===== config.mk =====
export PLATFORM = asap7
export DESIGN_NAME = imem_loader_flat
export DESIGN_NICKNAME = d
export VERILOG_FILES = /design/src/rtl/imem_loader_if.sv /design/src/rtl/imem_loader.sv /design/src/flat_wrapper.sv
export SDC_FILE = /design/constraint.sdc
export NUM_CORES = 1
export LEC_CHECK = 0
export ABC_AREA = 0
export BUFFER_PORTS_ARGS = -buffer_cell BUFx2_ASAP7_75t_R
export CORE_ASPECT_RATIO = 0.75
export CORE_MARGIN = 2
export CORE_UTILIZATION = 63
export CORNER = TC
export CTS_CLUSTER_SIZE = 40
export DETAILED_ROUTE_END_ITERATION = 8
export PLACE_DENSITY = 0.87
export SETUP_SLACK_MARGIN = 50.0
export SLEW_MARGIN = 20
export SYNTH_ARGS = -nofsm -noshare
export SYNTH_HDL_FRONTEND = slang
export SYNTH_SLANG_ARGS = --single-unit
export TNS_END_PERCENT = 20

===== constraint.sdc =====
# times in ps, capacitances in fF
create_clock -name clk -period 1155 [get_ports clk]
set_clock_uncertainty 10 [all_clocks]
set_input_delay 115.5 -clock clk [delete_from_list [all_inputs] [get_ports clk]]
set_output_delay 115.5 -clock clk [all_outputs]
set_load 2 [all_outputs]

===== src/rtl/imem_loader_if.sv =====
// Byte-stream / instruction-memory write bundle for imem_loader.
// master = byte source and memory side, slave = the loader itself.
interface imem_loader_if;
    logic        start;
    logic [5:0]  len;
    logic [7:0]  byte_in;
    logic        byte_valid;
    logic        byte_ready;
    logic        wr_en;
    logic [31:0] wr_addr;
    logic [31:0] wr_data;
    logic        busy;
    logic        done;
    logic        err;

    modport master (
        output start, len, byte_in, byte_valid,
        input  byte_ready, wr_en, wr_addr, wr_data, busy, done, err
    );

    modport slave (
        input  start, len, byte_in, byte_valid,
        output byte_ready, wr_en, wr_addr, wr_data, busy, done, err
    );
endinterface


===== src/rtl/imem_loader.sv =====
// Boot loader: assembles big-endian words from a byte stream into instruction memory.
// Optional trailing XOR checksum byte enabled by defining IMEM_LOADER_CHECKSUM_EN.
module imem_loader #(
    parameter int DEPTH = 32
) (
    input  logic         clk,
    input  logic         rst_n,
    imem_loader_if.slave bus
);

    localparam logic [29:0] DEPTH_W = 30'(DEPTH);

`ifdef IMEM_LOADER_CHECKSUM_EN
    typedef enum logic [2:0] {IDLE, RECV, WRITE, CHECK, DONE} state_t;
`else
    typedef enum logic [2:0] {IDLE, RECV, WRITE, DONE} state_t;
`endif

    state_t      state_reg, state_next;
    logic [29:0] len_reg, len_next;
    logic [29:0] index_reg, index_next;
    logic [1:0]  bcnt_reg, bcnt_next;
    logic [31:0] addr_reg, addr_next;
    logic [31:0] data_reg, data_next;
    logic [29:0] len_ext;
    logic [23:0] lanes;
    logic        ready;
    logic        xfer;

    assign len_ext = {24'd0, bus.len};

`ifdef IMEM_LOADER_CHECKSUM_EN
    assign ready = (state_reg == RECV) || (state_reg == CHECK);
`else
    assign ready = (state_reg == RECV);
`endif
    assign xfer = bus.byte_valid && ready;

    // One holding register per leading byte; the fourth byte goes straight into the word.
    genvar gi;
    generate
        for (gi = 0; gi < 3; gi++) begin : g_lane
            logic [7:0] lane_reg;
            always_ff @(posedge clk or negedge rst_n) begin
                if (!rst_n) begin
                    lane_reg <= '0;
                end else if (state_reg == RECV && xfer && bcnt_reg == 2'(gi)) begin
                    lane_reg <= bus.byte_in;
                end
            end
            assign lanes[23-8*gi -: 8] = lane_reg;
        end
    endgenerate

`ifdef IMEM_LOADER_CHECKSUM_EN
    logic [7:0] csum_reg, csum_next;
    logic       err_reg, err_next;
`endif

    always_comb begin
        state_next = state_reg;
        len_next   = len_reg;
        index_next = index_reg;
        bcnt_next  = bcnt_reg;
        addr_next  = addr_reg;
        data_next  = data_reg;
`ifdef IMEM_LOADER_CHECKSUM_EN
        csum_next  = csum_reg;
        err_next   = err_reg;
`endif
        case (state_reg)
            IDLE: begin
                if (bus.start) begin
                    index_next = '0;
                    bcnt_next  = '0;
                    len_next   = (len_ext > DEPTH_W) ? DEPTH_W : len_ext;
`ifdef IMEM_LOADER_CHECKSUM_EN
                    csum_next  = '0;
                    err_next   = 1'b0;
`endif
                    state_next = (bus.len == 6'd0) ? DONE : RECV;
                end
            end
            RECV: begin
                if (xfer) begin
                    bcnt_next = bcnt_reg + 2'd1;
`ifdef IMEM_LOADER_CHECKSUM_EN
                    csum_next = csum_reg ^ bus.byte_in;
`endif
                    if (bcnt_reg == 2'd3) begin
                        data_next  = {lanes, bus.byte_in};
                        addr_next  = {index_reg, 2'b00};
                        state_next = WRITE;
                    end
                end
            end
            WRITE: begin
                index_next = index_reg + 30'd1;
                if ((index_reg + 30'd1) < len_reg) begin
                    state_next = RECV;
                end else begin
`ifdef IMEM_LOADER_CHECKSUM_EN
                    state_next = CHECK;
`else
                    state_next = DONE;
`endif
                end
            end
`ifdef IMEM_LOADER_CHECKSUM_EN
            CHECK: begin
                if (xfer) begin
                    if (bus.byte_in != csum_reg) begin
                        err_next = 1'b1;
                    end
                    state_next = DONE;
                end
            end
`endif
            DONE: begin
                state_next = IDLE;
            end
            default: begin
                state_next = IDLE;
            end
        endcase
    end

    // Reset aborts a session in place: words already written stay, nothing is undone.
    always_ff @(posedge clk or negedge rst_n) begin
        if (!rst_n) begin
            state_reg <= IDLE;
            len_reg   <= '0;
            index_reg <= '0;
            bcnt_reg  <= '0;
            addr_reg  <= '0;
            data_reg  <= '0;
        end else begin
            state_reg <= state_next;
            len_reg   <= len_next;
            index_reg <= index_next;
            bcnt_reg  <= bcnt_next;
            addr_reg  <= addr_next;
            data_reg  <= data_next;
        end
    end

`ifdef IMEM_LOADER_CHECKSUM_EN
    always_ff @(posedge clk or negedge rst_n) begin
        if (!rst_n) begin
            csum_reg <= '0;
            err_reg  <= 1'b0;
        end else begin
            csum_reg <= csum_next;
            err_reg  <= err_next;
        end
    end
    assign bus.err  = err_reg;
    assign bus.busy = (state_reg == RECV) || (state_reg == WRITE) || (state_reg == CHECK);
`else
    assign bus.err  = 1'b0;
    assign bus.busy = (state_reg == RECV) || (state_reg == WRITE);
`endif

    assign bus.byte_ready = ready;
    assign bus.wr_en      = (state_reg == WRITE);
    assign bus.wr_addr    = addr_reg;
    assign bus.wr_data    = data_reg;
    assign bus.done       = (state_reg == DONE);

endmodule


===== src/flat_wrapper.sv =====
// flat-port wrapper written by rule: the top's interface ports become plain ports
module imem_loader_flat 
#(
    parameter int DEPTH = 32
)
  (clk, rst_n, bus_start, bus_len, bus_byte_in, bus_byte_valid, bus_byte_ready, bus_wr_en, bus_wr_addr, bus_wr_data, bus_busy, bus_done, bus_err);
  imem_loader_if bus_i ();
  input  logic clk;
  input  logic rst_n;
  input wire logic [$bits(bus_i.start)-1:0] bus_start;
  input wire logic [$bits(bus_i.len)-1:0] bus_len;
  input wire logic [$bits(bus_i.byte_in)-1:0] bus_byte_in;
  input wire logic [$bits(bus_i.byte_valid)-1:0] bus_byte_valid;
  output wire logic [$bits(bus_i.byte_ready)-1:0] bus_byte_ready;
  output wire logic [$bits(bus_i.wr_en)-1:0] bus_wr_en;
  output wire logic [$bits(bus_i.wr_addr)-1:0] bus_wr_addr;
  output wire logic [$bits(bus_i.wr_data)-1:0] bus_wr_data;
  output wire logic [$bits(bus_i.busy)-1:0] bus_busy;
  output wire logic [$bits(bus_i.done)-1:0] bus_done;
  output wire logic [$bits(bus_i.err)-1:0] bus_err;
  assign bus_i.start = bus_start;
  assign bus_i.len = bus_len;
  assign bus_i.byte_in = bus_byte_in;
  assign bus_i.byte_valid = bus_byte_valid;
  assign bus_byte_ready = bus_i.byte_ready;
  assign bus_wr_en = bus_i.wr_en;
  assign bus_wr_addr = bus_i.wr_addr;
  assign bus_wr_data = bus_i.wr_data;
  assign bus_busy = bus_i.busy;
  assign bus_done = bus_i.done;
  assign bus_err = bus_i.err;
  imem_loader #(.DEPTH(DEPTH)) u_core (.clk(clk), .rst_n(rst_n), .bus(bus_i));
endmodule

==> results.cfg, run 1 <==
[synth]
synthMostInstantiatedCell = DFFASRHQNx1
synth_area_um2 = 92.48
ys_types = 31
async_flop_share_pct = 100.0
synth_seq_cells = 126
syn_avg_cell_area_um2 = 0.1438
synth_sequential_area_ratio_pct = 51.65
synth_common_cells = 126 x DFFASRHQNx1, 98 x INVx1, 83 x NAND2x1
synth_warnings = 1
yosys.area.top_type = DFFASRHQNx1
synthCells = 643
synth_top_area_share_pct = 51.65
synth_ff_type = DFFASRHQNx1
synth_area_leaders = DFFASRHQNx1 52%, OA21x2 8.9%, NAND2x1 7.9%, AO21x1 4.7%, INVx1 4.6%

[drt]
ant_nets = 0
vias_per_cell = 7.119
route.vias.total = 6535
wl_um = 1864
firstDrtPassIters = 6
remaining_drc_errors = 0
drtIter0Drc = 227
routedWlPerCell_um = 2.031

[die]
fp.dieW_um = 17.99
die_h_um = 14.49
core_area_um2 = 142.9
rows = 38
dieArea_um2 = 260.7
io_pins = 87
start_util_pct = 64.70

[cts]
numCtsBuffers = 17
cts_setup_buffers = 0
cts-root-buf = BUFx4
clock-sinks = 126
clock_latency_ps = 84
holdBufCountCts = 0
cts_tree = done
cts-resized-gates = 0
cts.path.max_buffers = 2
cts.clk_slew.worst_paths_ps = 14
h-tree-depth = 4

[placement]
portBuffers = 83
routabilityCongestion = 0.5806
place_inst = 882
dp_hpwl_um = 1309
dpl-instance-area_um2 = 102.8

[worst_setup_path]
worst_path_most_repeated_cell = INVx1
arrival_ps = 489
crit_type = flop to output pin
max_stage_delay_ps = 110
cp-end-kind = output pin
cp_max_fo = 22
start_kind = flop
critPathRequiredTime_ps = 1030
slowest_stage = INVx1
crit_chain = INVx1 > NAND2x1 > INVx1 > OR2x2 > BUFx2
cp_top_family = buffers and inverters
critPathBufInv = 3

[finish]
largest_reg_flops = 32
layout.nets = 847
final_cell_area_um2 = 109.0
antennaDiodeCount = 0
stdcell_count = 918
fin_util_pct = 76.28
fillers = 663
multiInputGateArea_um2 = 36.58
seqCellArea_um2 = 47.76
drive_gt1_share_pct = 28.62
area_growth_pct = 17.89

[sta]
setup_viol = 0
slew_viol_final = 0
slew_headroom_pct = 46.52
hold_viol = 0
max_freq_mhz = 1628
tightestPinTransition_ps = 171.1
fin_setup_tns_ps = 0
min_period_over_period_pct = 53.17
rsz0062_at_grt = false
min_period_ps = 614.1

[global_route]
grt-ovfl-total = 0
grt_max_degree = 89
grt_usage_pct = 8.758
grt_pass1_wl_um = 2975
grt_pass1_vias = 5818

[worst_hold_path]
min_path_type = primary input to asynchronous set/reset pin

[job]
cap_violations = 0

[outcome]
status = finished, final reports clean

[power_and_ir_drop]
p_leak_nw = 76.47
ir_worst_vdd_mv = 2.117
p_total_mw = 0.5795
powerDensity_nw_per_um2 = 5315
[kinds of logic (layout without fill, tap and decap cells)]
family | count (synthesis) | count (layout) | synth area share [%]
AOI/OAI and AO/OA | 170 | 170 | 19.28
xor gates and xnor gates | 6 | 6 | 1.041
adders and majority gates | 3 | 3 | 0.4257
buffers and inverters | 147 | 219 | 8.703
DFF | 126 | 126 | 51.65
other | 2 | 129 | 0.09459
and+or+nand+nor | 189 | 189 | 18.81
[worst register-to-register path, stage by stage, from the launching register on]
cell	delay [ps]
DFFASRHQNx1	87
OR5x1	88
OR3x1	73
OR4x1	61
AO22x1	34
OR5x1	47
OR4x1	40
OA31x2	26
[power by group]
group          switching (mW)  leakage, nW  internal [mW]
Combinational           0.113         47.6          0.109
Sequential             0.0294         21.3          0.189
Clock                  0.0535         7.57         0.0855
[final timing paths]
path | from | depth (start not counted) | to | slack [ps]
max | u_core.state_reg[1]$_DFFE_PN0P_ | 5 | bus_busy | 541
min | rst_n | 1 | u_core.bus.wr_data[16]$_DFFE_PN0P_ | 37
max reg2reg | u_core.index_reg[0]$_DFFE_PN0P_ | 7 | u_core.state_reg[1]$_DFFE_PN0P_ | 681
min reg2reg | u_core.g_lane[1].lane_reg[5]$_DFFE_PN0P_ | 2 | u_core.bus.wr_data[21]$_DFFE_PN0P_ | 59
max in group asynchronous | rst_n | 3 | u_core.bus.wr_data[18]$_DFFE_PN0P_ | 937
min in group clk | bus_len[5] | 2 | u_core.len_reg[5]$_DFFE_PN0P_ | 47
[placed cells by master, fill, tap and decap left out, types with 3 or more instances in the layout]
cell type    count
AOI21x1          3
AO221x1          3
AND4x1           4
DFFASRHQNx1    126
TIEHIx1        126
MAJx2            3
BUFx6f           3
AO21x1          50
OAI22x1          3
BUFx2           83
INVx3            5
XNOR2x2          6
NOR3x1           5
BUFx8            5
BUFx10          18
NAND2x1         83
OA21x2          81
AND2x2          16
TIELOx1          3
NOR2x1          16
INVx1           98
OR3x1           22
OAI21x1         11
OR5x1            5
AND3x1          13
OR2x2            9
AO32x1          13
OR4x1           15
[final cells by class]
| class | instances | area share, % |
|---|---|---|
| clock buffers | 25 | 4.333 |
| clock inverters | 7 | 0.5349 |
| inverters | 98 | 3.932 |
| multi-input cells | 368 | 33.55 |
| flip-flops and latches | 126 | 43.81 |
| well taps | 76 | 2.033 |
| tie cells | 129 | 5.175 |
| repair buffers | 89 | 6.633 |
[metal layers]
metal | part of all wire [%] | wire length (um) | track usage (%)
M7 | 0 | 0 | 0
M5 | 4.1 | 77 | 2.895
M6 | 0 | 0 | 0
M4 | 16 | 306 | 4.425
M3 | 46 | 859 | 15.92
M2 | 33 | 621 | 20.22
[per-stage QoR]
step | hold WS (ps) | setup slack, ps
floorplan | 59.39 | 766.2
global placement | 59.63 | 653.2
detailed placement | 59.93 | 640.5
CTS | 39.60 | 548.9
global route | 34.07 | 528.4
finish | 37.16 | 540.9
Note: power is estimated with default switching activity, not from simulation.
==> run 2: changes to the inputs <==
Settings changed: CORE_UTILIZATION 63 to 59, PLACE_DENSITY 0.87 to 0.82.
Clock period 1155 ps to 620 ps, I/O delays scaled along.
==> run 2 against run 1 <==
  * Sequential share of layout area down 0.088 points
  * Cell count up 1.7%
  * Count of clock-buffer cells in the layout down 1
  * Clock power up 78%
  * Routed wire length fell by 0.16%
  * Non-clock buffer count grew 14
  * First-iteration DRC count shrank 17%
  * Combinational power up 85%
  * Largest cell class unchanged
==> results.cfg, run 2 (synthesized netlist as in run 1, its figures left out) <==
[outcome]
status = finished, final reports clean

[sta]
max_freq_mhz = 2109
setup_viol = 0
rsz0062_at_grt = false
hold_viol = 0
slew_headroom_pct = 40.31
fin_setup_tns_ps = 0
tightestPinTransition_ps = 191.0
min_period_over_period_pct = 76.49
hold_slack_ps = 9.301
min_period_ps = 474.2
slew_viol_final = 0

[drt]
dr_wl_m3_um = 912
remaining_drc_errors = 0
route.m4.wl_um = 237
drt-m2-wl_um = 654
firstDrtPassIters = 3
drtIter0Drc = 188
ant_nets = 0
routedWlPerCell_um = 1.993
route.vias.total = 6529
vias_per_cell = 6.990
wl_um = 1861

[finish]
largest_reg_flops = 32
antennaDiodeCount = 0
area_growth_pct = 18.13
layout_common_cells = 126 x DFFASRHQNx1, 126 x TIEHIx1, 101 x BUFx2
drive_gt1_share_pct = 29.79
fillers = 773
stdcell_count = 934
layout.nets = 861

[placement]
place_inst = 886
dp_hpwl_um = 1325
portBuffers = 83
routabilityCongestion = 0.5616

[job]
cap_violations = 0

[worst_setup_path]
crit_type = flop to output pin
r2r_start = u_core.index_reg[0]$_DFFE_PN0P_
max_stage_delay_ps = 99
cp_max_fo = 14
arrival_ps = 402
crit_chain = INVx1 > NAND2x1 > INVx1 > OR2x2 > BUFx2
slowest_stage = NAND2x1
cp-end-kind = output pin
reg2reg_depth = 7
critPathBufInv = 3
rrSetupSlack_ps = 149
cp_top_family = simple AND/OR/NAND/NOR gates
worst_path_most_repeated_cell = INVx1
start_kind = flop
r2r-end = u_core.state_reg[1]$_DFFE_PN0P_
critPathRequiredTime_ps = 548

[cts]
cts-resized-gates = 0
clock_latency_ps = 85
cts_tree = done
cts.clk_slew.worst_paths_ps = 15
cts.path.max_buffers = 2
numCtsBuffers = 17
clock-sinks = 126
cts-root-buf = BUFx4
h-tree-depth = 4

[power_and_ir_drop]
p_clk_share_pct = 23.2
p_leak_nw = 75.76
switching_share_pct = 34.06
seqPwrFrac_pct = 38.2
powerDensity_nw_per_um2 = 9753
ir_worst_vdd_mv = 3.136
p_total_mw = 1.066
switchingPower_mw = 0.3630
cellInternalPower_mw = 0.7025
pwr-share-comb_pct = 38.6

[die]
dieArea_um2 = 273.9
die_h_um = 14.84
start_util_pct = 61.14
rows = 39
core_area_um2 = 151.3
fp.dieW_um = 18.46
io_pins = 87

[global_route]
grt-ovfl-total = 0
grt_usage_pct = 8.308
grt_pass1_wl_um = 2999
grt_max_degree = 101
grt_pass1_vias = 5842

[worst_hold_path]
min_path_type = primary input to asynchronous set/reset pin
-- run 2: cell types whose count changed in the layout (fill, tap and decap cells not counted) --
cell | before | now
BUFx16f | 2 | 0
BUFx2 | 83 | 101
BUFx3 | 2 | 3
BUFx6f | 3 | 2
BUFx8 | 5 | 2
INVx3 | 5 | 4
INVx4 | 0 | 3
INVx6 | 1 | 0
-- run 2: metal layers --
layer  share of wire (%)  vias up  global-route usage (%)
M1                     -     2374                       -
M2                    35     3523                   19.31
M3                    49      546                   16.07
M4                    13       86                   3.208
M5                   3.0        0                   2.259
M6                     0        0                       0
M7                     0        -                       0
-- run 2: final cells by class --
class                   instances  area [um^2]  area share [%]
flip-flops and latches        126        47.76           43.72
multi-input cells             368        36.58           33.48
repair buffers                103        7.698           7.047
tie cells                     129        5.642           5.165
clock buffers                  24        4.345           3.977
inverters                      98        4.287           3.924
well taps                      78        2.274           2.082
clock inverters                 8       0.6561          0.6006
-- run 2: metrics by stage --
| stage | util (%) | worst slack (ps) | area [um^2] |
|---|---|---|---|
| after floorplan | - | 231.2 | 98.04 |
| after global placement | 68.15 | 167.9 | 103.1 |
| after detailed placement | 68.15 | 162.5 | 103.1 |
| after CTS | 72.13 | 147.3 | 109.1 |
| after global routing | 72.23 | 127.6 | 109.2 |
| final | 72.23 | 145.8 | 109.2 |
-- run 2: power by group through the flow --
| stage | logic (mW) | clock network [mW] | registers (mW) |
|---|---|---|---|
| final | 0.411 | 0.248 | 0.407 |
| after global routing | 0.435 | 0.257 | 0.412 |
| after CTS | 0.415 | 0.248 | 0.407 |
| after detailed placement | 0.410 | 0 | 0.411 |
| after global placement | 0.405 | 0 | 0.409 |
| after floorplan | 0.312 | 0 | 0.400 |
-- run 2: worst max path at each step --
stage	start	end	slack, ps	cells after the start
2_1_floorplan	u_core.index_reg[4]$_DFFE_PN0P_	u_core.state_reg[1]$_DFFE_PN0P_	231	9
3_3_place_gp	u_core.index_reg[4]$_DFFE_PN0P_	u_core.state_reg[1]$_DFFE_PN0P_	168	7
3_5_place_dp	u_core.index_reg[4]$_DFFE_PN0P_	u_core.state_reg[1]$_DFFE_PN0P_	163	7
4_1_cts	u_core.state_reg[1]$_DFFE_PN0P_	bus_busy	147	5
5_1_grt	u_core.state_reg[1]$_DFFE_PN0P_	bus_busy	128	5
6_report	u_core.state_reg[1]$_DFFE_PN0P_	bus_busy	146	5
-- run 2: timing repair --
item                      in CTS  in global routing
hold buffers                  14                  2
setup buffers                  0                  0
hold endpoints to repair      52                  2
-- run 2: worst register-to-register path: cells and delay by family, from the launching register on --
kind,cells,stage delay (ps)
AOI/OAI and AO/OA,2,57
DFF,1,86
and+or+nand+nor,5,309
==> run 3: changes to the inputs <==
Clock period 620 ps to 490 ps, I/O delays scaled along.
==> run 3 against run 2 <==
  * Die area unchanged
  * Utilization increased by 0.67 points
  * First-iteration DRC count increased by 8.0%
  * Sequential power increased by 25%
  * Register-to-register slack got worse by 90 ps
  * Routed wire length increased by 2.4%
  * Global-route usage increased by 0.19 points
  * Total power increased by 27%
  * Combinational power increased by 30%
  * Critical endpoint is now u_core.state_reg[1]$_DFFE_PN0P_
==> results.cfg, run 3 (synthesized netlist as in run 1, its figures left out) <==
[drt]
drtIter0Drc = 203
routedWlPerCell_um = 2.016
vias_per_cell = 7.017
ant_nets = 0
route.vias.total = 6631
remaining_drc_errors = 0
firstDrtPassIters = 4
wl_um = 1905

[worst_setup_path]
cp_max_fo = 11
cp-end-kind = flop
critPathRequiredTime_ps = 554
arrival_ps = 494
start_kind = flop
crit_type = flop to flop

[power_and_ir_drop]
p_leak_nw = 77.35
ir_worst_vdd_mv = 4.076
seqPwrFrac_pct = 37.6
switchingPower_mw = 0.4541
switching_share_pct = 33.59
cellInternalPower_mw = 0.8977
powerDensity_nw_per_um2 = 12260
p_total_mw = 1.352
pwr-share-comb_pct = 39.6
p_clk_share_pct = 22.8

[worst_hold_path]
min_path_type = primary input to flop

[outcome]
status = finished, final reports clean

[global_route]
m2_usage_pct = 19.15
grt-ovfl-total = 0
grt_pass1_vias = 5983
grt_max_degree = 69
grt_pass1_wl_um = 3079
grt_usage_pct = 8.496
use_m4_pct = 3.731
grt_util_m3_pct = 16.44
top_usage_layer = M2

[finish]
antennaDiodeCount = 0
largest_reg_flops = 32
fillers = 769
layout_common_cells = 126 x DFFASRHQNx1, 126 x TIEHIx1, 109 x BUFx2
fin_util_pct = 72.90
layout.nets = 874
area_growth_pct = 19.23
drive_gt1_share_pct = 30.80

[die]
core_area_um2 = 151.3
die_h_um = 14.84
fp.dieW_um = 18.46
io_pins = 87
rows = 39
start_util_pct = 61.14
dieArea_um2 = 273.9

[cts]
cts.clk_slew.worst_paths_ps = 14
numCtsBuffers = 17
clock_latency_ps = 84
cts_setup_buffers = 0
h-tree-depth = 4
cts_tree = done
cts-root-buf = BUFx4
clock-sinks = 126
cts.path.max_buffers = 2

[sta]
min_period_over_period_pct = 87.82
slew_headroom_pct = 23.92
slew_viol_final = 0
max_freq_mhz = 2324
min_period_ps = 430.3
hold_slack_ps = 3.277
fin_setup_tns_ps = 0
setup_viol = 0
hold_viol = 0
rsz0062_at_grt = false
tightestPinTransition_ps = 243.4

[placement]
dp_hpwl_um = 1377
portBuffers = 83
routabilityCongestion = 0.5691

[job]
cap_violations = 0
## run 3: routing by layer
metal | part of all wire [%] | wire length [um] | vias to the layer above
M1 | - | - | 2398
M2 | 35 | 661 | 3579
M3 | 48 | 913 | 565
M4 | 14 | 258 | 87
M5 | 3.7 | 71 | 2
M6 | 0 | 0 | 0
M7 | 0 | 0 | -
## run 3: final timing paths
| kind | from | to | slack (ps) | cells past startpoint |
|---|---|---|---|---|
| max in group asynchronous | rst_n | u_core.index_reg[12]$_DFFE_PN0P_ | 335 | 4 |
| max reg2reg | u_core.index_reg[4]$_DFFE_PN0P_ | u_core.state_reg[1]$_DFFE_PN0P_ | 60 | 7 |
| max | u_core.index_reg[4]$_DFFE_PN0P_ | u_core.state_reg[1]$_DFFE_PN0P_ | 60 | 7 |
| min reg2reg | u_core.g_lane[2].lane_reg[2]$_DFFE_PN0P_ | u_core.bus.wr_data[10]$_DFFE_PN0P_ | 59 | 2 |
| min in group asynchronous | rst_n | u_core.bus.wr_data[0]$_DFFE_PN0P_ | 7 | 3 |
| min | bus_byte_in[3] | u_core.g_lane[0].lane_reg[3]$_DFFE_PN0P_ | 3 | 3 |
## run 3: power by group through the flow
stage | Combinational, mW | Sequential [mW] | Clock (mW)
after floorplan | 0.395 | 0.507 | 0
after global placement | 0.525 | 0.511 | 0
after detailed placement | 0.532 | 0.514 | 0
after CTS | 0.539 | 0.509 | 0.310
after global routing | 0.565 | 0.515 | 0.322
final | 0.535 | 0.509 | 0.308
## run 3: critical path, stage by stage (launching register included)
cell	delay [ps]
DFFASRHQNx1	83
OR5x1	61
OR3x1	62
OR4x1	60
AO22x1	32
OR5x1	46
OR4x1	38
OA31x2	25
## run 3: through the flow
stage	instance area, um^2	setup slack [ps]	instances
3_5_place_dp	103.7	70.51	892
5_1_grt	110.3	52.28	945
4_1_cts	109.8	54.08	939
2_1_floorplan	98.04	101.2	770
6_report	110.3	59.68	945
3_3_place_gp	103.7	76.72	892
## run 3: repair_timing
action / CTS / global route
resized for setup: 0 / 1
hold endpoints to repair: 77 / 15
setup endpoints to repair: 0 / 1
hold buffers: 17 / 6
## run 3: cell type report
type	count	area [um^2]	area share, %
tie	129	5.642	5.117
clock inverter	4	0.3208	0.2909
timing repair buffer	116	8.792	7.973
tap	78	2.274	2.063
inverter	98	4.301	3.901
clock buffer	26	4.593	4.165
sequential	126	47.76	43.32
multi-input combinational	368	36.58	33.17
